The PDK used here is ASAP7 with modified .lib files: the timing, capacitance and power values were changed, while the .lef, .gds and wire RC files are unchanged. All results below are for the modified .lib, and differ from what the original PDK gives.

### src/rtl/uart_pkg.sv
// Shared UART definitions: baud defaults, transmitter state encoding and status register layout.
package uart_pkg;

    localparam int unsigned CLOCK_DIVISOR_DEFAULT = 4618;
    localparam int unsigned DATA_BITS             = 8;
    localparam int unsigned BAUD_CNT_W            = 13;
    localparam int unsigned BIT_IDX_W             = $clog2(DATA_BITS);

    typedef enum logic [1:0] {
        TX_IDLE  = 2'd0,
        TX_START = 2'd1,
        TX_DATA  = 2'd2,
        TX_STOP  = 2'd3
    } tx_state_e;

    localparam int unsigned STAT_RX_READY   = 0;
    localparam int unsigned STAT_TX_EMPTY   = 1;
    localparam int unsigned STAT_TX_BUSY    = 2;
    localparam int unsigned STAT_TX_OVERRUN = 3;

    typedef struct packed {
        logic tx_overrun;
        logic tx_busy;
        logic tx_empty;
        logic rx_ready;
    } uart_status_t;

endpackage

### src/rtl/uart_baud_gen.sv
// Baud tick generator: free-running divider with synchronous enable and clear.
module uart_baud_gen
    import uart_pkg::*;
#(
    parameter int unsigned DIVISOR = CLOCK_DIVISOR_DEFAULT,
    parameter int unsigned CNT_W   = BAUD_CNT_W
) (
    input  logic clk,
    input  logic reset,
    input  logic en_i,
    input  logic clr_i,
    output logic tick_c_o
);

    logic [CNT_W-1:0] cnt_q;
    logic [CNT_W-1:0] cnt_d;
    logic             at_top;

    assign at_top   = (cnt_q == CNT_W'(DIVISOR - 1));
    assign tick_c_o = en_i & ~clr_i & at_top;

    always_comb begin
        cnt_d = cnt_q;
        if (clr_i) begin
            cnt_d = '0;
        end else if (en_i) begin
            cnt_d = at_top ? '0 : cnt_q + CNT_W'(1);
        end
    end

    always_ff @(posedge clk or posedge reset) begin
        if (reset) begin
            cnt_q <= '0;
        end else begin
            cnt_q <= cnt_d;
        end
    end

endmodule

### src/rtl/uart_tx_engine.sv
// 8N1 UART transmitter with a one-entry holding register in front of the shifter,
// giving back-to-back frames, sticky overrun status and an active-low empty interrupt.
module uart_tx_engine
    import uart_pkg::*;
#(
    parameter int unsigned CLOCK_DIVISOR = CLOCK_DIVISOR_DEFAULT
) (
    input  logic                 clk,
    input  logic                 reset,
    input  logic [DATA_BITS-1:0] i_tx_data,
    input  logic                 i_tx_load,
    input  logic                 i_irq_en,
    input  logic                 i_status_clr,
    output logic                 o_UART_RX,
    output logic                 o_tx_busy,
    output logic                 o_tx_empty,
    output logic                 o_tx_overrun,
    output logic                 o_IRQ
);

    tx_state_e              state_q, state_d;
    logic [DATA_BITS-1:0]   shift_q, shift_d;
    logic [BIT_IDX_W-1:0]   idx_q, idx_d;
    logic [DATA_BITS-1:0]   hr_q, hr_d;
    logic                   hr_empty_q, hr_empty_d;
    logic                   overrun_q, overrun_d;
    logic                   line_q, line_d;
    logic                   busy_q, busy_d;
    logic                   irq_q, irq_d;
    logic                   xfer;
    logic                   baud_tick_c;

    uart_baud_gen #(
        .DIVISOR (CLOCK_DIVISOR),
        .CNT_W   (BAUD_CNT_W)
    ) u_baud (
        .clk      (clk),
        .reset    (reset),
        .en_i     (state_q != TX_IDLE),
        .clr_i    (state_q == TX_IDLE),
        .tick_c_o (baud_tick_c)
    );

    always_comb begin
        state_d    = state_q;
        shift_d    = shift_q;
        idx_d      = idx_q;
        hr_d       = hr_q;
        hr_empty_d = hr_empty_q;
        overrun_d  = overrun_q;
        xfer       = 1'b0;

        unique case (state_q)
            TX_IDLE: begin
                if (!hr_empty_q) begin
                    xfer    = 1'b1;
                    state_d = TX_START;
                end
            end
            TX_START: begin
                if (baud_tick_c) begin
                    idx_d   = '0;
                    state_d = TX_DATA;
                end
            end
            TX_DATA: begin
                if (baud_tick_c) begin
                    shift_d = shift_q >> 1;
                    idx_d   = idx_q + BIT_IDX_W'(1);
                    if (idx_q == BIT_IDX_W'(DATA_BITS - 1)) begin
                        state_d = TX_STOP;
                    end
                end
            end
            TX_STOP: begin
                if (baud_tick_c) begin
                    if (!hr_empty_q) begin
                        xfer    = 1'b1;
                        state_d = TX_START;
                    end else begin
                        state_d = TX_IDLE;
                    end
                end
            end
            default: state_d = TX_IDLE;
        endcase

        if (xfer) begin
            shift_d    = hr_q;
            hr_empty_d = 1'b1;
        end

        // A load coinciding with the transfer refills the register the transfer just freed.
        if (i_tx_load && (hr_empty_q || xfer)) begin
            hr_d       = i_tx_data;
            hr_empty_d = 1'b0;
        end

        if (i_tx_load && !hr_empty_q && !xfer) begin
            overrun_d = 1'b1;
        end else if (i_status_clr) begin
            overrun_d = 1'b0;
        end

        unique case (state_d)
            TX_START: line_d = 1'b0;
            TX_DATA:  line_d = shift_d[0];
            default:  line_d = 1'b1;
        endcase

        busy_d = (state_d != TX_IDLE);
        irq_d  = ~(i_irq_en & hr_empty_q);
    end

    always_ff @(posedge clk or posedge reset) begin
        if (reset) begin
            state_q    <= TX_IDLE;
            shift_q    <= '0;
            idx_q      <= '0;
            hr_q       <= '0;
            hr_empty_q <= 1'b1;
            overrun_q  <= 1'b0;
            line_q     <= 1'b1;
            busy_q     <= 1'b0;
            irq_q      <= 1'b1;
        end else begin
            state_q    <= state_d;
            shift_q    <= shift_d;
            idx_q      <= idx_d;
            hr_q       <= hr_d;
            hr_empty_q <= hr_empty_d;
            overrun_q  <= overrun_d;
            line_q     <= line_d;
            busy_q     <= busy_d;
            irq_q      <= irq_d;
        end
    end

    assign o_UART_RX    = line_q;
    assign o_tx_busy    = busy_q;
    assign o_tx_empty   = hr_empty_q;
    assign o_tx_overrun = overrun_q;
    assign o_IRQ        = irq_q;

endmodule

### config.mk
export PLATFORM = asap7
export DESIGN_NAME = uart_tx_engine
export DESIGN_NICKNAME = d
export VERILOG_FILES = /design/src/rtl/uart_pkg.sv /design/src/rtl/uart_baud_gen.sv /design/src/rtl/uart_tx_engine.sv
export SDC_FILE = /design/constraint.sdc
export NUM_CORES = 1
export LEC_CHECK = 0
export BUFFER_PORTS_ARGS = -buffer_cell BUFx2_ASAP7_75t_R
export CORE_MARGIN = 1
export CORE_UTILIZATION = 50
export CORNER = TC
export CTS_CLUSTER_DIAMETER = 20
export DETAILED_ROUTE_END_ITERATION = 6
export PLACE_DENSITY = 0.78
export SYNTH_ARGS = -nofsm -noshare
export SYNTH_HDL_FRONTEND = slang
export SYNTH_SLANG_ARGS = --single-unit
export TC_NLDM_LIB_FILES = /design/modified/asap7sc7p5t_AO_RVT_TT_nldm_211120.lib /design/modified/asap7sc7p5t_INVBUF_RVT_TT_nldm_220122.lib /design/modified/asap7sc7p5t_OA_RVT_TT_nldm_211120.lib /design/modified/asap7sc7p5t_SIMPLE_RVT_TT_nldm_211120.lib /design/modified/asap7sc7p5t_SEQ_RVT_TT_nldm_220123.lib
### constraint.sdc
# times in ps, capacitances in fF
create_clock -name clk -period 459 [get_ports clk]
set_input_delay 45.9 -clock clk [delete_from_list [all_inputs] [get_ports clk]]
set_output_delay 45.9 -clock clk [all_outputs]
set_load 1 [all_outputs]
### asap7_excerpts/config.mk
# Some lines of asap7/config.mk
# A value set with ?= is a default, which the design's own settings replace.
export DONT_USE_CELLS          = *x1p*_ASAP7* *xp*_ASAP7*
export DONT_USE_CELLS          += SDF* ICG*
export MIN_ROUTING_LAYER       ?= M2
export MIN_CLK_ROUTING_LAYER   ?= M4
export MAX_ROUTING_LAYER       ?= M7
### asap7_excerpts/tech.lef
# Some lines of asap7/lef/asap7_tech_1x_201209.lef
LAYER M2
  TYPE ROUTING ;
  DIRECTION HORIZONTAL ;
  WIDTH 0.018 ;
  PITCH 0.045 0.036 ;
END M2
LAYER M3
  TYPE ROUTING ;
  DIRECTION VERTICAL ;
  PITCH 0.036 ;
  WIDTH 0.018 ;
END M3
LAYER M4
  TYPE ROUTING ;
  DIRECTION HORIZONTAL ;
  PITCH 0.048 ;
  WIDTH 0.024 ;
END M4
LAYER M5
  TYPE ROUTING ;
  DIRECTION VERTICAL ;
  PITCH 0.048 ;
  WIDTH 0.024 ;
END M5
LAYER M6
  TYPE ROUTING ;
  DIRECTION HORIZONTAL ;
  PITCH 0.064 ;
  WIDTH 0.032 ;
END M6
LAYER M7
  TYPE ROUTING ;
  DIRECTION VERTICAL ;
  PITCH 0.064 ;
  WIDTH 0.032 ;
  TYPE ROUTING ;
  DIRECTION VERTICAL ;
END M7
# Some lines of asap7/lef/asap7sc7p5t_28_R_1x_220121a.lef
SITE asap7sc7p5t
  CLASS CORE ;
  SIZE 0.054 BY 0.270 ;
END asap7sc7p5t
### asap7_excerpts/setRC.tcl
# Some lines of asap7/setRC.tcl
# Resistance in kohm and capacitance in fF, per um of wire. Final timing uses extracted values instead.
set_layer_rc -layer M2 -resistance 4.62311E-02 -capacitance 1.84542E-01
set_layer_rc -layer M3 -resistance 3.63251E-02 -capacitance 1.53955E-01
set_layer_rc -layer M4 -resistance 2.03083E-02 -capacitance 1.89434E-01
set_layer_rc -layer M5 -resistance 1.93005E-02 -capacitance 1.71593E-01
set_layer_rc -layer M6 -resistance 1.18619E-02 -capacitance 1.76146E-01
set_layer_rc -layer M7 -resistance 1.25311E-02 -capacitance 1.47030E-01
set_wire_rc -signal -resistance 3.23151E-02 -capacitance 1.73323E-01
set_wire_rc -clock -resistance 5.13971E-02 -capacitance 1.44549E-01
### asap7_excerpts/modified/cells.lib
/* Modified .lib (not the original ASAP7 values) */
/* Excerpt of the modified library that the flow read. It holds, for a selection of cell families,
   the type with the most instances after synthesis of the first run. It also covers part of the
   worst setup path after synthesis of the first run. Delay tables are given for some arcs of that
   path, cut to the rows and columns near its slews and loads. Where several tables fit an arc's
   edges, the slowest sets its delay; tables that set no delay on this path are left out. Further
   tables are examples, with their first few index points only. All files have the units and
   conditions of the first. Everything else is left out. */
/* /design/modified/asap7sc7p5t_AO_RVT_TT_nldm_211120.lib (modified) */
library (asap7sc7p5t_AO_RVT_TT_nldm_211120) {
  delay_model : table_lookup;
  capacitive_load_unit (1,ff);
  leakage_power_unit : "1pW";
  time_unit : "1ps";
  voltage_unit : "1V";
  input_threshold_pct_fall : 50;
  input_threshold_pct_rise : 50;
  nom_voltage : 0.7;
  output_threshold_pct_fall : 50;
  output_threshold_pct_rise : 50;
  slew_lower_threshold_pct_fall : 10;
  slew_lower_threshold_pct_rise : 10;
  slew_upper_threshold_pct_fall : 90;
  slew_upper_threshold_pct_rise : 90;
  lu_table_template (delay_template_7x7_x1) {
    variable_1 : input_net_transition;
    variable_2 : total_output_net_capacitance;
  }
  cell (AO21x1_ASAP7_75t_R) {
    area : 0.08748;
    leakage_power () {
      value : 59.4532;
    }
    pin (Y) {
      direction : output;
      function : "(A1 * A2) + (B)";
      timing () {
        related_pin : "A1";
        timing_sense : positive_unate;
        timing_type : combinational;
        cell_rise (delay_template_7x7_x1) {
          index_1 ("5, 10");
          index_2 ("0.72, 1.44, 2.88");
          values ( \
            "15.3139, 18.3197, 23.7814", \
            "16.3315, 19.3358, 24.7925" \
          );
        }
      }
    }
    pin (A1) {
      direction : input;
      capacitance : 0.622748;
    }
    pin (A2) {
      direction : input;
      capacitance : 0.638422;
    }
    pin (B) {
      direction : input;
      capacitance : 0.639225;
    }
  }
}
/* /design/modified/asap7sc7p5t_INVBUF_RVT_TT_nldm_220122.lib (modified) */
library (asap7sc7p5t_INVBUF_RVT_TT_nldm_211120) {
  lu_table_template (delay_template_7x7_x1) {
    variable_1 : input_net_transition;
    variable_2 : total_output_net_capacitance;
  }
  power_lut_template (power_template_7x7_x1) {
    variable_1 : input_transition_time;
    variable_2 : total_output_net_capacitance;
  }
  cell (BUFx2_ASAP7_75t_R) {
    area : 0.0729;
    leakage_power () {
      value : 99.591;
    }
    pin (Y) {
      direction : output;
      function : "A";
      timing () {
        related_pin : "A";
        timing_sense : positive_unate;
        timing_type : combinational;
        cell_rise (delay_template_7x7_x1) {
          index_1 ("5, 10, 20");
          index_2 ("1.44, 2.88");
          values ( \
            "21.7667, 26.0283", \
            "24.0515, 28.2236", \
            "28.2038, 32.404" \
          );
        }
      }
    }
    pin (A) {
      direction : input;
      capacitance : 0.550307;
    }
  }
  cell (INVx1_ASAP7_75t_R) {
    area : 0.04374;
    leakage_power () {
      value : 41.9502;
    }
    pin (Y) {
      direction : output;
      function : "!A";
      timing () {
        related_pin : "A";
        timing_sense : negative_unate;
        timing_type : combinational;
        cell_rise (delay_template_7x7_x1) {
          index_1 ("5, 10");
          index_2 ("0.72, 1.44, 2.88");
          values ( \
            "6.49272, 9.25077, 14.641", \
            "8.1774, 10.9189, 16.2741" \
          );
        }
      }
      internal_power () {
        related_pin : "A";
        rise_power (power_template_7x7_x1) {
          index_1 ("5, 10, 20");
          index_2 ("0.72, 1.44");
          values ( \
            "0.137381, 0.140975", \
            "0.131348, 0.134739", \
            "0.129232, 0.131376" \
          );
        }
      }
    }
    pin (A) {
      direction : input;
      capacitance : 0.607529;
    }
  }
}
/* /design/modified/asap7sc7p5t_OA_RVT_TT_nldm_211120.lib (modified) */
library (asap7sc7p5t_OA_RVT_TT_nldm_211120) {
  lu_table_template (delay_template_7x7_x1) {
    variable_1 : input_net_transition;
    variable_2 : total_output_net_capacitance;
  }
  cell (OA21x2_ASAP7_75t_R) {
    area : 0.10206;
    leakage_power () {
      value : 119.141;
    }
    pin (Y) {
      direction : output;
      function : "(A1 * B) + (A2 * B)";
      timing () {
        related_pin : "A1";
        timing_sense : positive_unate;
        timing_type : combinational;
        cell_rise (delay_template_7x7_x1) {
          index_1 ("5, 10, 20");
          index_2 ("1.44, 2.88, 5.76");
          values ( \
            "26.504, 31.138, 39.1811", \
            "28.415, 33.0459, 41.079", \
            "32.5745, 37.1351, 45.1823" \
          );
        }
      }
    }
    pin (A1) {
      direction : input;
      capacitance : 0.63234;
    }
    pin (A2) {
      direction : input;
      capacitance : 0.666776;
    }
    pin (B) {
      direction : input;
      capacitance : 0.652826;
    }
  }
}
/* /design/modified/asap7sc7p5t_SIMPLE_RVT_TT_nldm_211120.lib (modified) */
library (asap7sc7p5t_SIMPLE_RVT_TT_nldm_211120) {
  lu_table_template (delay_template_7x7_x1) {
    variable_1 : input_net_transition;
    variable_2 : total_output_net_capacitance;
  }
  power_lut_template (power_template_7x7_x1) {
    variable_1 : input_transition_time;
    variable_2 : total_output_net_capacitance;
  }
  cell (AND3x1_ASAP7_75t_R) {
    area : 0.08748;
    leakage_power () {
      value : 60.456;
    }
    pin (Y) {
      direction : output;
      function : "(A * B * C)";
    }
    pin (A) {
      direction : input;
      capacitance : 0.754886;
    }
    pin (B) {
      direction : input;
      capacitance : 0.707859;
    }
    pin (C) {
      direction : input;
      capacitance : 0.706931;
    }
  }
  cell (AND3x2_ASAP7_75t_R) {
    area : 0.10206;
    pin (Y) {
      direction : output;
      function : "(A * B * C)";
      timing () {
        related_pin : "C";
        timing_sense : positive_unate;
        timing_type : combinational;
        cell_rise (delay_template_7x7_x1) {
          index_1 ("10, 20");
          index_2 ("1.44, 2.88");
          values ( \
            "35.6583, 40.7774", \
            "37.7861, 42.8949" \
          );
        }
      }
    }
    pin (A) {
      direction : input;
      capacitance : 0.755786;
    }
    pin (B) {
      direction : input;
      capacitance : 0.70503;
    }
    pin (C) {
      direction : input;
      capacitance : 0.747666;
    }
  }
  cell (NAND2x1_ASAP7_75t_R) {
    area : 0.08748;
    leakage_power () {
      value : 87.5861;
    }
    pin (Y) {
      direction : output;
      function : "(!A) + (!B)";
      timing () {
        related_pin : "A";
        timing_sense : negative_unate;
        timing_type : combinational;
        cell_rise (delay_template_7x7_x1) {
          index_1 ("5, 10, 20");
          index_2 ("0.72, 1.44, 2.88");
          values ( \
            "13.9053, 17.8773, 25.6246", \
            "16.2039, 20.3064, 28.0277", \
            "21.1059, 25.131, 32.9481" \
          );
        }
      }
      internal_power () {
        related_pin : "B";
        rise_power (power_template_7x7_x1) {
          index_1 ("5, 10");
          index_2 ("0.72, 1.44");
          values ( \
            "0.228796, 0.237897", \
            "0.219795, 0.226926" \
          );
        }
      }
    }
    pin (A) {
      direction : input;
      capacitance : 1.30704;
    }
    pin (B) {
      direction : input;
      capacitance : 1.30724;
    }
  }
  cell (NOR2x1_ASAP7_75t_R) {
    area : 0.08748;
    leakage_power () {
      value : 52.5202;
    }
    pin (Y) {
      direction : output;
      function : "(!A * !B)";
      timing () {
        related_pin : "A";
        timing_sense : negative_unate;
        timing_type : combinational;
        cell_rise (delay_template_7x7_x1) {
          index_1 ("5, 10");
          index_2 ("0.72, 1.44");
          values ( \
            "8.45149, 11.0064", \
            "9.82071, 12.3957" \
          );
        }
      }
    }
    pin (A) {
      direction : input;
      capacitance : 1.12152;
    }
    pin (B) {
      direction : input;
      capacitance : 1.13924;
    }
  }
  cell (OR2x2_ASAP7_75t_R) {
    area : 0.08748;
    leakage_power () {
      value : 126.156;
    }
    pin (Y) {
      direction : output;
      function : "(A) + (B)";
    }
    pin (A) {
      direction : input;
      capacitance : 0.582725;
    }
    pin (B) {
      direction : input;
      capacitance : 0.598879;
    }
  }
  cell (OR3x1_ASAP7_75t_R) {
    area : 0.08748;
    pin (Y) {
      direction : output;
      function : "(A) + (B) + (C)";
      timing () {
        related_pin : "C";
        timing_sense : positive_unate;
        timing_type : combinational;
        cell_fall (delay_template_7x7_x1) {
          index_1 ("20, 40, 80");
          index_2 ("0.72, 1.44, 2.88, 5.76");
          values ( \
            "42.0694, 46.9183, 54.9179, 68.8175", \
            "47.048, 51.9448, 59.9997, 73.8601", \
            "54.1769, 59.2816, 67.6162, 81.7175" \
          );
        }
      }
    }
    pin (A) {
      direction : input;
      capacitance : 0.680235;
    }
    pin (B) {
      direction : input;
      capacitance : 0.636021;
    }
    pin (C) {
      direction : input;
      capacitance : 0.63635;
    }
  }
  cell (OR4x1_ASAP7_75t_R) {
    area : 0.10206;
    pin (Y) {
      direction : output;
      function : "(A) + (B) + (C) + (D)";
      timing () {
        related_pin : "D";
        timing_sense : positive_unate;
        timing_type : combinational;
        cell_fall (delay_template_7x7_x1) {
          index_1 ("10, 20, 40, 80");
          index_2 ("1.44, 2.88, 5.76");
          values ( \
            "56.3528, 65.2599, 80.1806", \
            "58.8979, 67.8042, 82.7153", \
            "63.4883, 72.3495, 87.256", \
            "70.2709, 79.4834, 94.6335" \
          );
        }
      }
    }
    pin (A) {
      direction : input;
      capacitance : 0.685601;
    }
    pin (B) {
      direction : input;
      capacitance : 0.634633;
    }
    pin (C) {
      direction : input;
      capacitance : 0.629944;
    }
    pin (D) {
      direction : input;
      capacitance : 0.652317;
    }
  }
  cell (OR5x1_ASAP7_75t_R) {
    area : 0.11664;
    pin (Y) {
      direction : output;
      function : "(A) + (B) + (C) + (D) + (E)";
      timing () {
        related_pin : "A";
        timing_sense : positive_unate;
        timing_type : combinational;
        cell_fall (delay_template_7x7_x1) {
          index_1 ("40, 80");
          index_2 ("1.44, 2.88, 5.76, 11.52");
          values ( \
            "66.7409, 76.5092, 92.7638, 120.522", \
            "79.2723, 89.2477, 105.532, 132.989" \
          );
        }
      }
    }
    pin (A) {
      direction : input;
      capacitance : 0.59416;
    }
    pin (B) {
      direction : input;
      capacitance : 0.540117;
    }
    pin (C) {
      direction : input;
      capacitance : 0.538207;
    }
    pin (D) {
      direction : input;
      capacitance : 0.538931;
    }
    pin (E) {
      direction : input;
      capacitance : 0.581836;
    }
  }
  cell (TIEHIx1_ASAP7_75t_R) {
    area : 0.04374;
    leakage_power () {
      value : 0.543636;
    }
    pin (H) {
      direction : output;
      function : "1";
    }
  }
  cell (XOR2x2_ASAP7_75t_R) {
    area : 0.16038;
    leakage_power () {
      value : 117.255;
    }
    pin (Y) {
      direction : output;
      function : "(A * !B) + (!A * B)";
      timing () {
        related_pin : "B";
        timing_sense : negative_unate;
        timing_type : combinational;
        when : "A";
        cell_rise (delay_template_7x7_x1) {
          index_1 ("20, 40");
          index_2 ("1.44, 2.88");
          values ( \
            "43.7777, 48.1742", \
            "50.5942, 55.0671" \
          );
        }
      }
    }
    pin (A) {
      direction : input;
      capacitance : 1.0958;
    }
    pin (B) {
      direction : input;
      capacitance : 1.15672;
    }
  }
}
/* /design/modified/asap7sc7p5t_SEQ_RVT_TT_nldm_220123.lib (modified) */
library (asap7sc7p5t_SEQ_RVT_TT_nldm_220123) {
  lu_table_template (delay_template_7x7) {
    variable_1 : input_net_transition;
    variable_2 : total_output_net_capacitance;
  }
  power_lut_template (passive_power_template_7x1) {
    variable_1 : input_transition_time;
  }
  cell (DFFASRHQNx1_ASAP7_75t_R) {
    area : 0.37908;
    leakage_power () {
      value : 141.392;
    }
    pin (QN) {
      direction : output;
      function : "IQN";
      timing () {
        related_pin : "CLK";
        timing_sense : non_unate;
        timing_type : rising_edge;
        cell_fall (delay_template_7x7) {
          index_1 ("5, 10");
          index_2 ("2.88, 5.76, 11.52");
          values ( \
            "89.3974, 107.258, 136.006", \
            "91.6974, 109.558, 138.312" \
          );
        }
      }
    }
    pin (CLK) {
      direction : input;
      capacitance : 0.569366;
      internal_power () {
        when : "(!D * !RESETN * !SETN * !QN)";
        rise_power (passive_power_template_7x1) {
          index_1 ("5, 10");
          values ( \
            "0.344448, 0.340699" \
          );
        }
      }
    }
    pin (D) {
      direction : input;
      capacitance : 0.690865;
    }
    pin (RESETN) {
      direction : input;
      capacitance : 0.909942;
    }
    pin (SETN) {
      direction : input;
      capacitance : 1.32772;
    }
    ff (IQN,IQNN) {
      clear : "!SETN";
      clocked_on : "CLK";
      next_state : "!D";
      preset : "!RESETN";
    }
  }
}
# results with the modified .lib
# Word-level counts from Yosys, hierarchy flattened

Cells that the tools add are included.
W data, S select, Z words.

Register bits after elaboration: 39

Reductions and logical operators: 17
Bitwise operators: 5
Mux-type cells: 24
Equal/unequal tests: 9
$add $sub $neg: 2

Operators by type and width:

| cell                    | count |
|---|---|
| $mux W13                | 3 |
| $mux W8                 | 3 |
| $reduce_bool A2 Y1      | 8 |
| $add A13 B1 Y13 const B | 1 |
| $eq A13 B13 Y1 const B  | 1 |
| $mux W2                 | 5 |
| $pmux W2 S4             | 1 |
| $mux W1                 | 7 |
| $eq A2 B2 Y1 const B    | 3 |
| $mux W3                 | 2 |
| $pmux W3 S2             | 1 |
| $eq A2 B1 Y1 const B    | 2 |
| $ne A2 B2 Y1 const B    | 2 |
| $pmux W1 S2             | 2 |
| $add A3 B1 Y3 const B   | 1 |
| $and A1 B1 Y1           | 3 |
| $eq A3 B3 Y1 const B    | 1 |
| $logic_and A1 B1 Y1     | 3 |
| $reduce_and A3 Y1       | 1 |
| $logic_not A1 Y1        | 2 |
| $logic_not A2 Y1        | 1 |
| $not A1 Y1              | 2 |
| $reduce_and A2 Y1       | 1 |
| $logic_or A1 B1 Y1      | 1 |

# Logic depth before layout (Yosys ltp)

Gate-level depths: netlist of the first run.

Depth after elaboration: 9
Gate-level depth with buffers: 8
Mapped depth without buffers: 6

# Modules after synthesis

From an unflattened synthesis of the first run, not the netlist that was laid out.

Cells, all modules: 198
Area total of the unflattened synthesis: 30.749 um^2

Modules (own cells, without submodules):

| module         | cells an instance | times used | seq. area each (um^2) | area each (um^2) |
|---|---|---|---|---|
| uart_tx_engine | 122               | 1          | 9.856                 | 19.479 |
| uart_baud_gen  | 76                | 1          | 4.928                 | 11.270 |

# Worst setup path after synthesis of the first run

OpenSTA, ideal clock, no wires.

Path type: reg-to-reg
Start point: reg u_baud.cnt_q[0]
End point: reg u_baud.cnt_q[12]
Data arrival time: 455.8 ps
Path buffers: 0
Required time: 426.7 ps
Stages on the path, launching flop included: 7
Setup slack: -29.1 ps
Library setup time: 32.3 ps
Cells stage by stage: DFFASRHQNx1 OR5x1 OR3x1 OR4x1 OR3x1 XOR2x2 AND3x2

Cells in the longest elaborated chain, start to end: 4
Elaborated cells between the ends (all ways): 5

RTL lines:

| what                                                     | line                                     | text |
|---|---|---|
| start, declared                                          | uart_baud_gen.sv:15                      | `logic [CNT_W-1:0] cnt_q;` |
| start signal, assigned                                   | uart_baud_gen.sv:35                      | `cnt_q <= cnt_d;` |
| $add A13 B1 Y13 / $eq A13 B13 Y1 (equally long branches) | uart_baud_gen.sv:27, uart_baud_gen.sv:19 |  |
| $mux W13 (*)                                             | uart_baud_gen.sv:27                      | `cnt_d = at_top ? '0 : cnt_q + CNT_W'(1);` |
| $mux W13 (*)                                             | uart_baud_gen.sv:26                      | `end else if (en_i) begin` |
| $mux W13 (*)                                             | uart_baud_gen.sv:24                      | `if (clr_i) begin` |
| net u_baud.cnt_d[12]                                     | uart_baud_gen.sv:16                      | `logic [CNT_W-1:0] cnt_d;` |

The timed path passes the listed nets; every way through them passes the cells marked *. The select of a mux whose other input is x is not followed.
A chain may end at the register's enable or synchronous reset.

# Worst setup path after layout of the first run

Start point: reg u_baud.cnt_q[4]
End point: reg u_baud.cnt_q[12]

Same word-level chain as after synthesis.

# Use of the excerpt's cells after synthesis of the first run

Instances and area:

| cell type        | count | total area (um^2) |
|---|---|---|
| DFFASRHQNx1      | 39    | 14.784 |
| INVx1            | 26    | 1.137 |
| NAND2x1          | 24    | 2.100 |
| OA21x2           | 10    | 1.021 |
| AND3x1           | 10    | 0.875 |
| AO21x1           | 8     | 0.700 |
| OR2x2            | 7     | 0.612 |
| OR3x1            | 5     | 0.437 |
| XOR2x2           | 4     | 0.642 |
| NOR2x1           | 3     | 0.262 |
| BUFx2            | 3     | 0.219 |
| OR4x1            | 2     | 0.204 |
| OR5x1            | 1     | 0.117 |
| AND3x2           | 1     | 0.102 |
| TIEHIx1          | 1     | 0.044 |
| other types (10) | 33    | 3.937 |
| all cells        | 177   | 27.192 |

# Cell delays on the worst setup path before layout of the first run

OpenSTA, ideal clock, no wires.

Path type: reg-to-reg
Clock arrival at the launching flip-flop: 0.0 ps

Arcs:

| cell type   | arc     | transitions | input transition (ps) | output load (fF) | cell delay (ps) |
|---|---|---|---|---|---|
| DFFASRHQNx1 | CLK->QN | rise->fall  | 0.0                   | 4.83             | 99.2 |
| OR5x1       | A->Y    | fall->fall  | 67.2                  | 3.23             | 87.2 |
| OR3x1       | C->Y    | fall->fall  | 46.7                  | 3.25             | 63.1 |
| OR4x1       | D->Y    | fall->fall  | 39.5                  | 3.23             | 74.0 |
| OR3x1       | C->Y    | fall->fall  | 43.0                  | 1.84             | 54.7 |
| XOR2x2      | B->Y    | fall->rise  | 27.5                  | 0.75             | 44.2 |
| AND3x2      | C->Y    | rise->rise  | 11.9                  | 0.69             | 33.4 |

Data arrival time: 455.8 ps
Required time: 426.7 ps
Setup slack: -29.1 ps

# results with the modified .lib
==> flow_summary.ini, run 1 <==
[routing]
drt-m2-wl_um = 170
first_pass_iters = 2
wl_um = 411
drt_iter0_markers = 39
route.m4.wl_um = 33
vias = 1810
drc = 0
dr_wl_m3_um = 198
post_drt_wl_per_cell_um = 1.28
ant_nets = 0
viasPerCell = 5.64

[critical_path]
cp-start-kind = flip-flop
r2r_end = u_baud.cnt_q[12]
crit_path_end_kind = flip-flop
worstReg2RegStart = u_baud.cnt_q[4]
critPathKind = reg -> reg
worstPathMaxFanout = 3
crit_chain = OR5x1, OR3x1, OR4x1, OR3x1, XOR2x2, AND3x2
reg2reg_setup_slack_ps = 12
worst_path_most_repeated_cell = OR3x1
cp_slowest_cell = DFFASRHQNx1
slowest_delay_ps = 106
cp.required_ps = 508
ff2ff_path_depth = 6
cp_data_arrival_time_ps = 496

[power_and_ir_drop]
peakVddDrop_uv = 2870
p_leak_nw = 15.8
p_per_area_nw_per_um2 = 10200

[global_route]
first_global_vias = 1676
grt_usage_pct = 6.32
grt_pass1_wl_um = 720
grt_max_degree = 40
grt_overflow_total = 0

[layout]
fillCellCount = 277
area_delta_synth_final_pct = 27.0
layout_common_cells = 39 x DFFASRHQNx1, 39 x TIEHIx1, 36 x BUFx2, 25 x INVx1, 24 x NAND2x1
final_core_util_pct = 64.5
drive_above_1_share_pct = 33.3
final_nets = 279
antennaDiodeCount = 0

[synthesis]
synth_top_area_share_pct = 54.4
yosysUniqueCellTypes = 25
ys_seq_elements = 39
synth_area_um2 = 27.2
synthSimpleGateAreaFrac_pct = 21.9
synth_top_cell_by_area = DFFASRHQNx1
syn_inst = 177
yosysWarnings = 1
synth.area.top_cells = DFFASRHQNx1 54%, NAND2x1 7.7%, INVx1 4.2%
synth-compound-area-share_pct = 15.0
synth_fa_ha_area_share_pct = 0
yosysSeqAreaShare_pct = 54.4
synth_comb_area_leader = simple AND/OR/NAND/NOR gates
synth-xor-area-share_pct = 2.95
avgSynthCellArea_um2 = 0.154

[timing]
setup_viol = 0
layout_min_cycle_time_ps = 447
finalHoldViolCount = 0
whs_ps = 5.83
tightest_slew_ps = 196
max_slew_margin_pct = 38.8
rsz0062_at_grt = no
skew_ps = 7.28
drv_slew = 0
worst_slack_ps = 12.1
finalCritPeriodShare_pct = 97.4
fmax_mhz = 2240

[floorplanning]
die_area_um2 = 87.9
io_pins = 18
die_h_um = 9.37
initial_core_util_pct = 50.8
row_count = 27
core_area_um2 = 53.5
dieWidth_um = 9.37

[placement]
place.gp.congestion = 0.502
dp_hpwl_um = 303
io_buffers = 17
dp_worst_setup_slack_ps = 21.0

[cts]
cts_buffers = 5
cts_tree = done
max-clock-path-buffers = 2
cts_resized = 0
root_buffer = BUFx2
htree_num_levels = 2
clk_latency_ps = 72
path_clk_slew_ps = 48
clock-sinks = 39

[hold_path]
hp-class = in -> reg
hold_end = o_tx_overrun
hold-path-cell-count = 4
min-delay-start = i_status_clr

[run]
max_cap_viol_count = 0

[run_status]
status = completed
-- kinds of logic after synthesis --
kind of cell / count (synthesis)
simple gates: 66
flops: 39
compound gates: 35
buf+inv: 31
xor+xnor: 5
other cells: 1
-- cell type report --
class	instances	area [um^2]	area share [%]
Multi-Input combinational cell	106	10.8	31.4
Tie cell	39	1.71	4.94
Clock inverter	1	0.0729	0.211
Sequential cell	39	14.8	42.8
Clock buffer	7	0.569	1.65
Tap cell	54	1.57	4.56
Timing Repair Buffer	49	3.83	11.1
Inverter	26	1.15	3.34
-- registers in the layout (all words and copies together), names as in the netlist --
signal / flops
o_tx_overrun: 1
o_tx_busy: 1
idx_q: 3
state_q: 2
o_UART_RX: 1
shift_q: 8
hr_q: 8
o_IRQ: 1
u_baud.cnt_q: 13
o_tx_empty: 1
-- worst max-delay path, delay by kind of cell (launching register included) --
kind          cells  cell delay, ps
xor+xnor          1              46
simple gates      5             273
flops             1             106
-- Yosys cell counts --
library cell	number
AND2x2	5
AND3x1	10
AND3x2	1
AND4x1	8
AO21x1	8
AO222x2	1
AO22x1	1
AO31x2	1
BUFx2	3
BUFx3	2
DFFASRHQNx1	39
INVx1	26
NAND2x1	24
NOR2x1	3
OA211x2	1
OA21x2	10
OAI21x1	7
OAI22x1	6
OR2x2	7
OR3x1	5
OR4x1	2
OR5x1	1
TIEHIx1	1
XNOR2x2	1
XOR2x2	4
-- per-stage QoR --
stage / cell area [um^2] / setup TNS (ps) / total power [W] / std cells
final: 34.5 / 0 / 0.000351 / 321
after global routing: 34.5 / 0 / 0.000361 / 321
after CTS: 34.5 / 0 / 0.000351 / 320
after detailed placement: 32.9 / 0 / 0.000297 / 299
after global placement: 32.9 / 0 / 0.000295 / 299
after floorplan: 28.9 / -29.1 / 0.000274 / 215
-- worst max path at each step --
stage / startpoint / end / slack, ps / depth (start not counted)
2_1_floorplan: u_baud.cnt_q[0] / u_baud.cnt_q[12] / -29 / 6
3_3_place_gp: u_baud.cnt_q[4] / u_baud.cnt_q[12] / 28 / 6
3_5_place_dp: u_baud.cnt_q[4] / u_baud.cnt_q[12] / 21 / 6
4_1_cts: u_baud.cnt_q[4] / u_baud.cnt_q[12] / 13 / 6
5_1_grt: u_baud.cnt_q[4] / u_baud.cnt_q[12] / 1 / 6
6_report: u_baud.cnt_q[4] / u_baud.cnt_q[12] / 12 / 6
-- power by group --
group	switching (W)	total (W)	internal [W]
Combinational	0.0000485	0.000110	0.0000617
Clock	0.0000356	0.0000559	0.0000203
Sequential	0.0000245	0.000184	0.000160
-- per-layer routing --
layer	global-route usage [%]	part of all wire (%)	up-vias
M1	-	-	723
M2	14.7	41	1006
M7	0	0	-
M5	1.86	2.2	0
M6	0	0	0
M3	12.2	48	72
M4	2.25	8.0	9
-- what timing repair did --
action,4_1_cts,5_1_grt
setup endpoints to repair,0,0
setup buffers,0,0
hold buffers,13,1
hold endpoints to repair,11,4
No activity file was read; power rests on OpenSTA's default activity.
==> run 2: changes to the inputs <==
Clock period 459 ps to 410 ps, I/O delays scaled along.
# results with the modified .lib
==> flow_summary.ini, run 2 (same netlist as run 1, synthesis figures left out) <==
[cts]
cts_tree = done
root_buffer = BUFx2
htree_num_levels = 2
cts_buffers = 5
clock-sinks = 39
max-clock-path-buffers = 2
path_clk_slew_ps = 54
clk_latency_ps = 73

[global_route]
first_global_vias = 1710
grt_pass1_wl_um = 724
grt_usage_pct = 6.34
grt_overflow_total = 0
grt_max_degree = 40

[timing]
finalHoldViolCount = 0
drv_slew = 0
finalCritPeriodShare_pct = 104
tightest_slew_ps = 191
skew_ps = 7.27
rsz0062_at_grt = yes
layout_min_cycle_time_ps = 425
max_slew_margin_pct = 40.4
fmax_mhz = 2350
worst_slack_ps = -14.9
setup_viol = 3

[critical_path]
cp_data_arrival_time_ps = 475
critPathKind = reg -> reg
cp-start-kind = flip-flop
crit_path_end_kind = flip-flop
worstPathMaxFanout = 2
cp.required_ps = 461

[routing]
post_drt_wl_per_cell_um = 1.31
wl_um = 435
vias = 1864
viasPerCell = 5.60
first_pass_iters = 3
drt_iter0_markers = 21
ant_nets = 0
drc = 0

[layout]
fillCellCount = 297
layout_commonest_cell = BUFx2
layout_common_cells = 41 x BUFx2, 39 x DFFASRHQNx1, 39 x TIEHIx1, 24 x INVx1, 23 x BUFx3
drive_above_1_share_pct = 39.4
top_register = u_baud.cnt_q
antennaDiodeCount = 0
largest_register_ffs = 13
area_delta_synth_final_pct = 32.1
final_core_util_pct = 67.1
final_nets = 291
reg.largest.list = u_baud.cnt_q: 13 flops, hr_q: 8 flops, shift_q: 8 flops

[power_and_ir_drop]
peakVddDrop_uv = 2540
p_total_w = 0.000400
p_per_area_nw_per_um2 = 11100
p_leak_nw = 17.6

[placement]
place.gp.congestion = 0.499
dp_hpwl_um = 309
io_buffers = 17

[run]
max_cap_viol_count = 0

[run_status]
violations = negative setup slack
status = finished, violations left

[floorplanning]
die_h_um = 9.37
initial_core_util_pct = 50.8
io_pins = 18
dieWidth_um = 9.37
core_area_um2 = 53.5
row_count = 27
die_area_um2 = 87.9

[hold_path]
hp-class = in -> reg
## run 2: area by class of cell
cell class,count,area [um^2],share of cell area (%)
inverter,26,1.18,3.29
tap,54,1.57,4.38
clock buffer,5,0.365,1.01
clock inverter,3,0.219,0.609
timing repair buffer,61,4.93,13.7
sequential,39,14.8,41.2
multi-input combinational,106,11.2,31.1
tie,39,1.71,4.75
## run 2: timing repair
action | CTS | global route
hold endpoints to repair | 47 | 3
hold buffers | 15 | 3
gates resized for setup | 0 | 7
pin swaps | 6 | 2
setup buffers | 3 | 3
cloned | 0 | 1
setup endpoints to repair | 5 | 19
## run 2: routing by layer
layer	global-route usage, %	share of wire (%)	wire, um
M2	14.3	39	170
M7	0	0	0
M4	2.30	7.8	34
M3	12.5	51	220
M5	1.96	2.3	10
M6	0	0	0
## run 2: path summary, 6_finish.rpt
path,startpoint,slack [ps],to,cells after the start
min,i_tx_data[4],5,hr_q[4],3
max in group asynchronous,reset,287,o_tx_empty,3
min reg2reg,o_tx_overrun,83,o_tx_overrun,2
min in group asynchronous,reset,15,idx_q[2],3
max reg2reg,u_baud.cnt_q[4],-15,u_baud.cnt_q[12],6
max,u_baud.cnt_q[4],-15,u_baud.cnt_q[12],6
## run 2: critical path, stage by stage, from the launching register on
cell and delay (ps):
DFFASRHQNx1 95, OR5x1 76, OR3x1 49, OR4x1 55
OR3x1 51, XOR2x2 44, AND3x2 34
## run 2: through the flow
stage	TNS (ps)	worst slack, ps	hold slack, ps	cell area [um^2]	instances
finish	-28.7	-14.9	5.23	35.9	333
global route	-102	-23.2	0.143	35.9	333
CTS	-18.5	-12.7	2.22	35.0	326
detailed placement	-28.2	-28.2	58.6	33.1	300
global placement	-23.5	-23.5	57.9	33.1	300
floorplan	-152	-77.7	34.6	29.0	215
## run 2: power by group
| group | switching [W] | internal, W |
|---|---|---|
| clock | 0.0000423 | 0.0000164 |
| combinational | 0.0000558 | 0.0000753 |
| sequential | 0.0000308 | 0.000179 |
==> run 3: changes to the inputs <==
==> constraint.sdc (replaced) <==
# times in ps, capacitances in fF
create_clock -name clk -period 410 [get_ports clk]
set_input_delay 20.5 -clock clk [delete_from_list [all_inputs] [get_ports clk]]
set_output_delay 20.5 -clock clk [all_outputs]
set_load 1 [all_outputs]
# results with the modified .lib
==> flow_summary.ini, run 3 (same netlist as run 1, synthesis figures left out) <==
[timing]
max_slew_margin_pct = 38.5
setup_viol = 3
finalCritPeriodShare_pct = 104
whs_ps = 6.49
drv_slew = 0
finalHoldViolCount = 0
skew_ps = 7.29
layout_min_cycle_time_ps = 425
fmax_mhz = 2350
worst_slack_ps = -15.0
tightest_slew_ps = 197
rsz0062_at_grt = yes
setup_tns_ps = -29.1

[global_route]
grt_usage_pct = 6.55
grt_overflow_total = 0
grt_max_degree = 40
first_global_vias = 1794
grt_pass1_wl_um = 751

[critical_path]
worstPathMaxFanout = 2
slowest_delay_ps = 95
crit_path_end_kind = flip-flop
cp_data_arrival_time_ps = 476
ff2ff_path_depth = 6
crit_chain = OR5x1, OR3x1, OR4x1, OR3x1, XOR2x2, AND3x2
worst_path_most_repeated_cell = OR3x1
critPathKind = reg -> reg
cp-start-kind = flip-flop
cp.required_ps = 461
cp_slowest_cell = DFFASRHQNx1

[cts]
root_buffer = BUFx2
htree_num_levels = 2
path_clk_slew_ps = 51
clock-sinks = 39
cts_buffers = 5
max-clock-path-buffers = 2
cts_tree = done
clk_latency_ps = 73

[power_and_ir_drop]
power.share.switching_pct = 32.4
p_total_w = 0.000404
p_per_area_nw_per_um2 = 11000
combPwrFrac_pct = 33.3
p_leak_nw = 18.2
seqPwrFrac_pct = 52.2
switchingPower_w = 0.000131
peakVddDrop_uv = 2550
pwr-share-clk_pct = 14.5
intPower_w = 0.000273

[routing]
drt_iter0_markers = 12
vias = 1902
post_drt_wl_per_cell_um = 1.28
viasPerCell = 5.56
ant_nets = 0
first_pass_iters = 2
wl_um = 438
drc = 0

[placement]
io_buffers = 17
place.gp.congestion = 0.499
dp_hpwl_um = 309
dp_worst_setup_slack_ps = -28.2
place_area_um2 = 33.1

[run_status]
violations = negative setup slack
status = finished, violations left

[layout]
layout_common_cells = 50 x BUFx2, 39 x DFFASRHQNx1, 39 x TIEHIx1, 24 x INVx1, 23 x BUFx3
area_delta_synth_final_pct = 35.0
final_cell_area_um2 = 36.7
antennaDiodeCount = 0
layout_commonest_cell = BUFx2
fillCellCount = 291
final_nets = 300
largest_register_ffs = 13
top_register = u_baud.cnt_q
drive_above_1_share_pct = 42.0
reg.largest.list = u_baud.cnt_q: 13 flops, hr_q: 8 flops, shift_q: 8 flops

[floorplanning]
io_pins = 18
die_h_um = 9.37
core_area_um2 = 53.5
die_area_um2 = 87.9
dieWidth_um = 9.37
row_count = 27
initial_core_util_pct = 50.8

[hold_path]
hp-class = in -> reg
hold-path-cell-count = 4

[run]
max_cap_viol_count = 0
run 3: cell types whose count changed in the layout (fill, tap and decap cells not counted), sizes merged:
cell / previous run / this run
BUF: 66 / 75
run 3: power groups by stage:
stage / sequential (W) / clock (W) / combinational, W
after floorplan: 0.000215 / 0 / 0.0000928
after global placement: 0.000211 / 0 / 0.000120
after detailed placement: 0.000212 / 0 / 0.000122
after CTS: 0.000207 / 0.0000595 / 0.000127
after global routing: 0.000213 / 0.0000635 / 0.000141
final: 0.000211 / 0.0000587 / 0.000135
run 3: per-stage QoR:
| stage | utilization (%) | cells |
|---|---|---|
| after floorplan | - | 215 |
| after global placement | 61.8 | 300 |
| after detailed placement | 61.8 | 300 |
| after CTS | 67.0 | 338 |
| after global routing | 68.5 | 342 |
| final | 68.5 | 342 |
run 3: cell type report:
type,instances,area [um^2],share of cell area [%]
flip-flops and latches,39,14.8,40.3
multi-input cells,106,11.3,30.8
repair buffers,70,5.58,15.2
tie cells,39,1.71,4.65
well taps,54,1.57,4.29
inverters,26,1.18,3.22
clock buffers,5,0.365,0.993
clock inverters,3,0.219,0.596
run 3: critical path: cells and delay by family, from the launching register on:
kind	cells	cell delay, ps
simple gates	5	264
xor+xnor	1	44
flops	1	95
run 3: worst paths after layout:
check,start,end,slack [ps]
max reg2reg,u_baud.cnt_q[4],u_baud.cnt_q[12],-15
min,i_tx_load,o_tx_overrun,6
min in group asynchronous,reset,idx_q[1],14
max,u_baud.cnt_q[4],u_baud.cnt_q[12],-15
min reg2reg,o_tx_overrun,o_tx_overrun,83
max in group asynchronous,reset,o_tx_empty,281
run 3: routing by layer:
layer,track usage (%),vias to the layer above,routed length [um]
M1,-,765,-
M2,14.7,1042,172
M3,13.1,84,221
M4,2.35,11,35
M5,1.86,0,9
M6,0,0,0
M7,0,-,0
run 3: repair_timing:
item | CTS | global route
cloned | 0 | 1
endpoints found under the setup margin | 5 | 19
pin swaps | 6 | 2
endpoints found under the hold margin | 47 | 0
resized for setup | 0 | 9
hold buffers | 27 | 0
setup buffers | 3 | 3
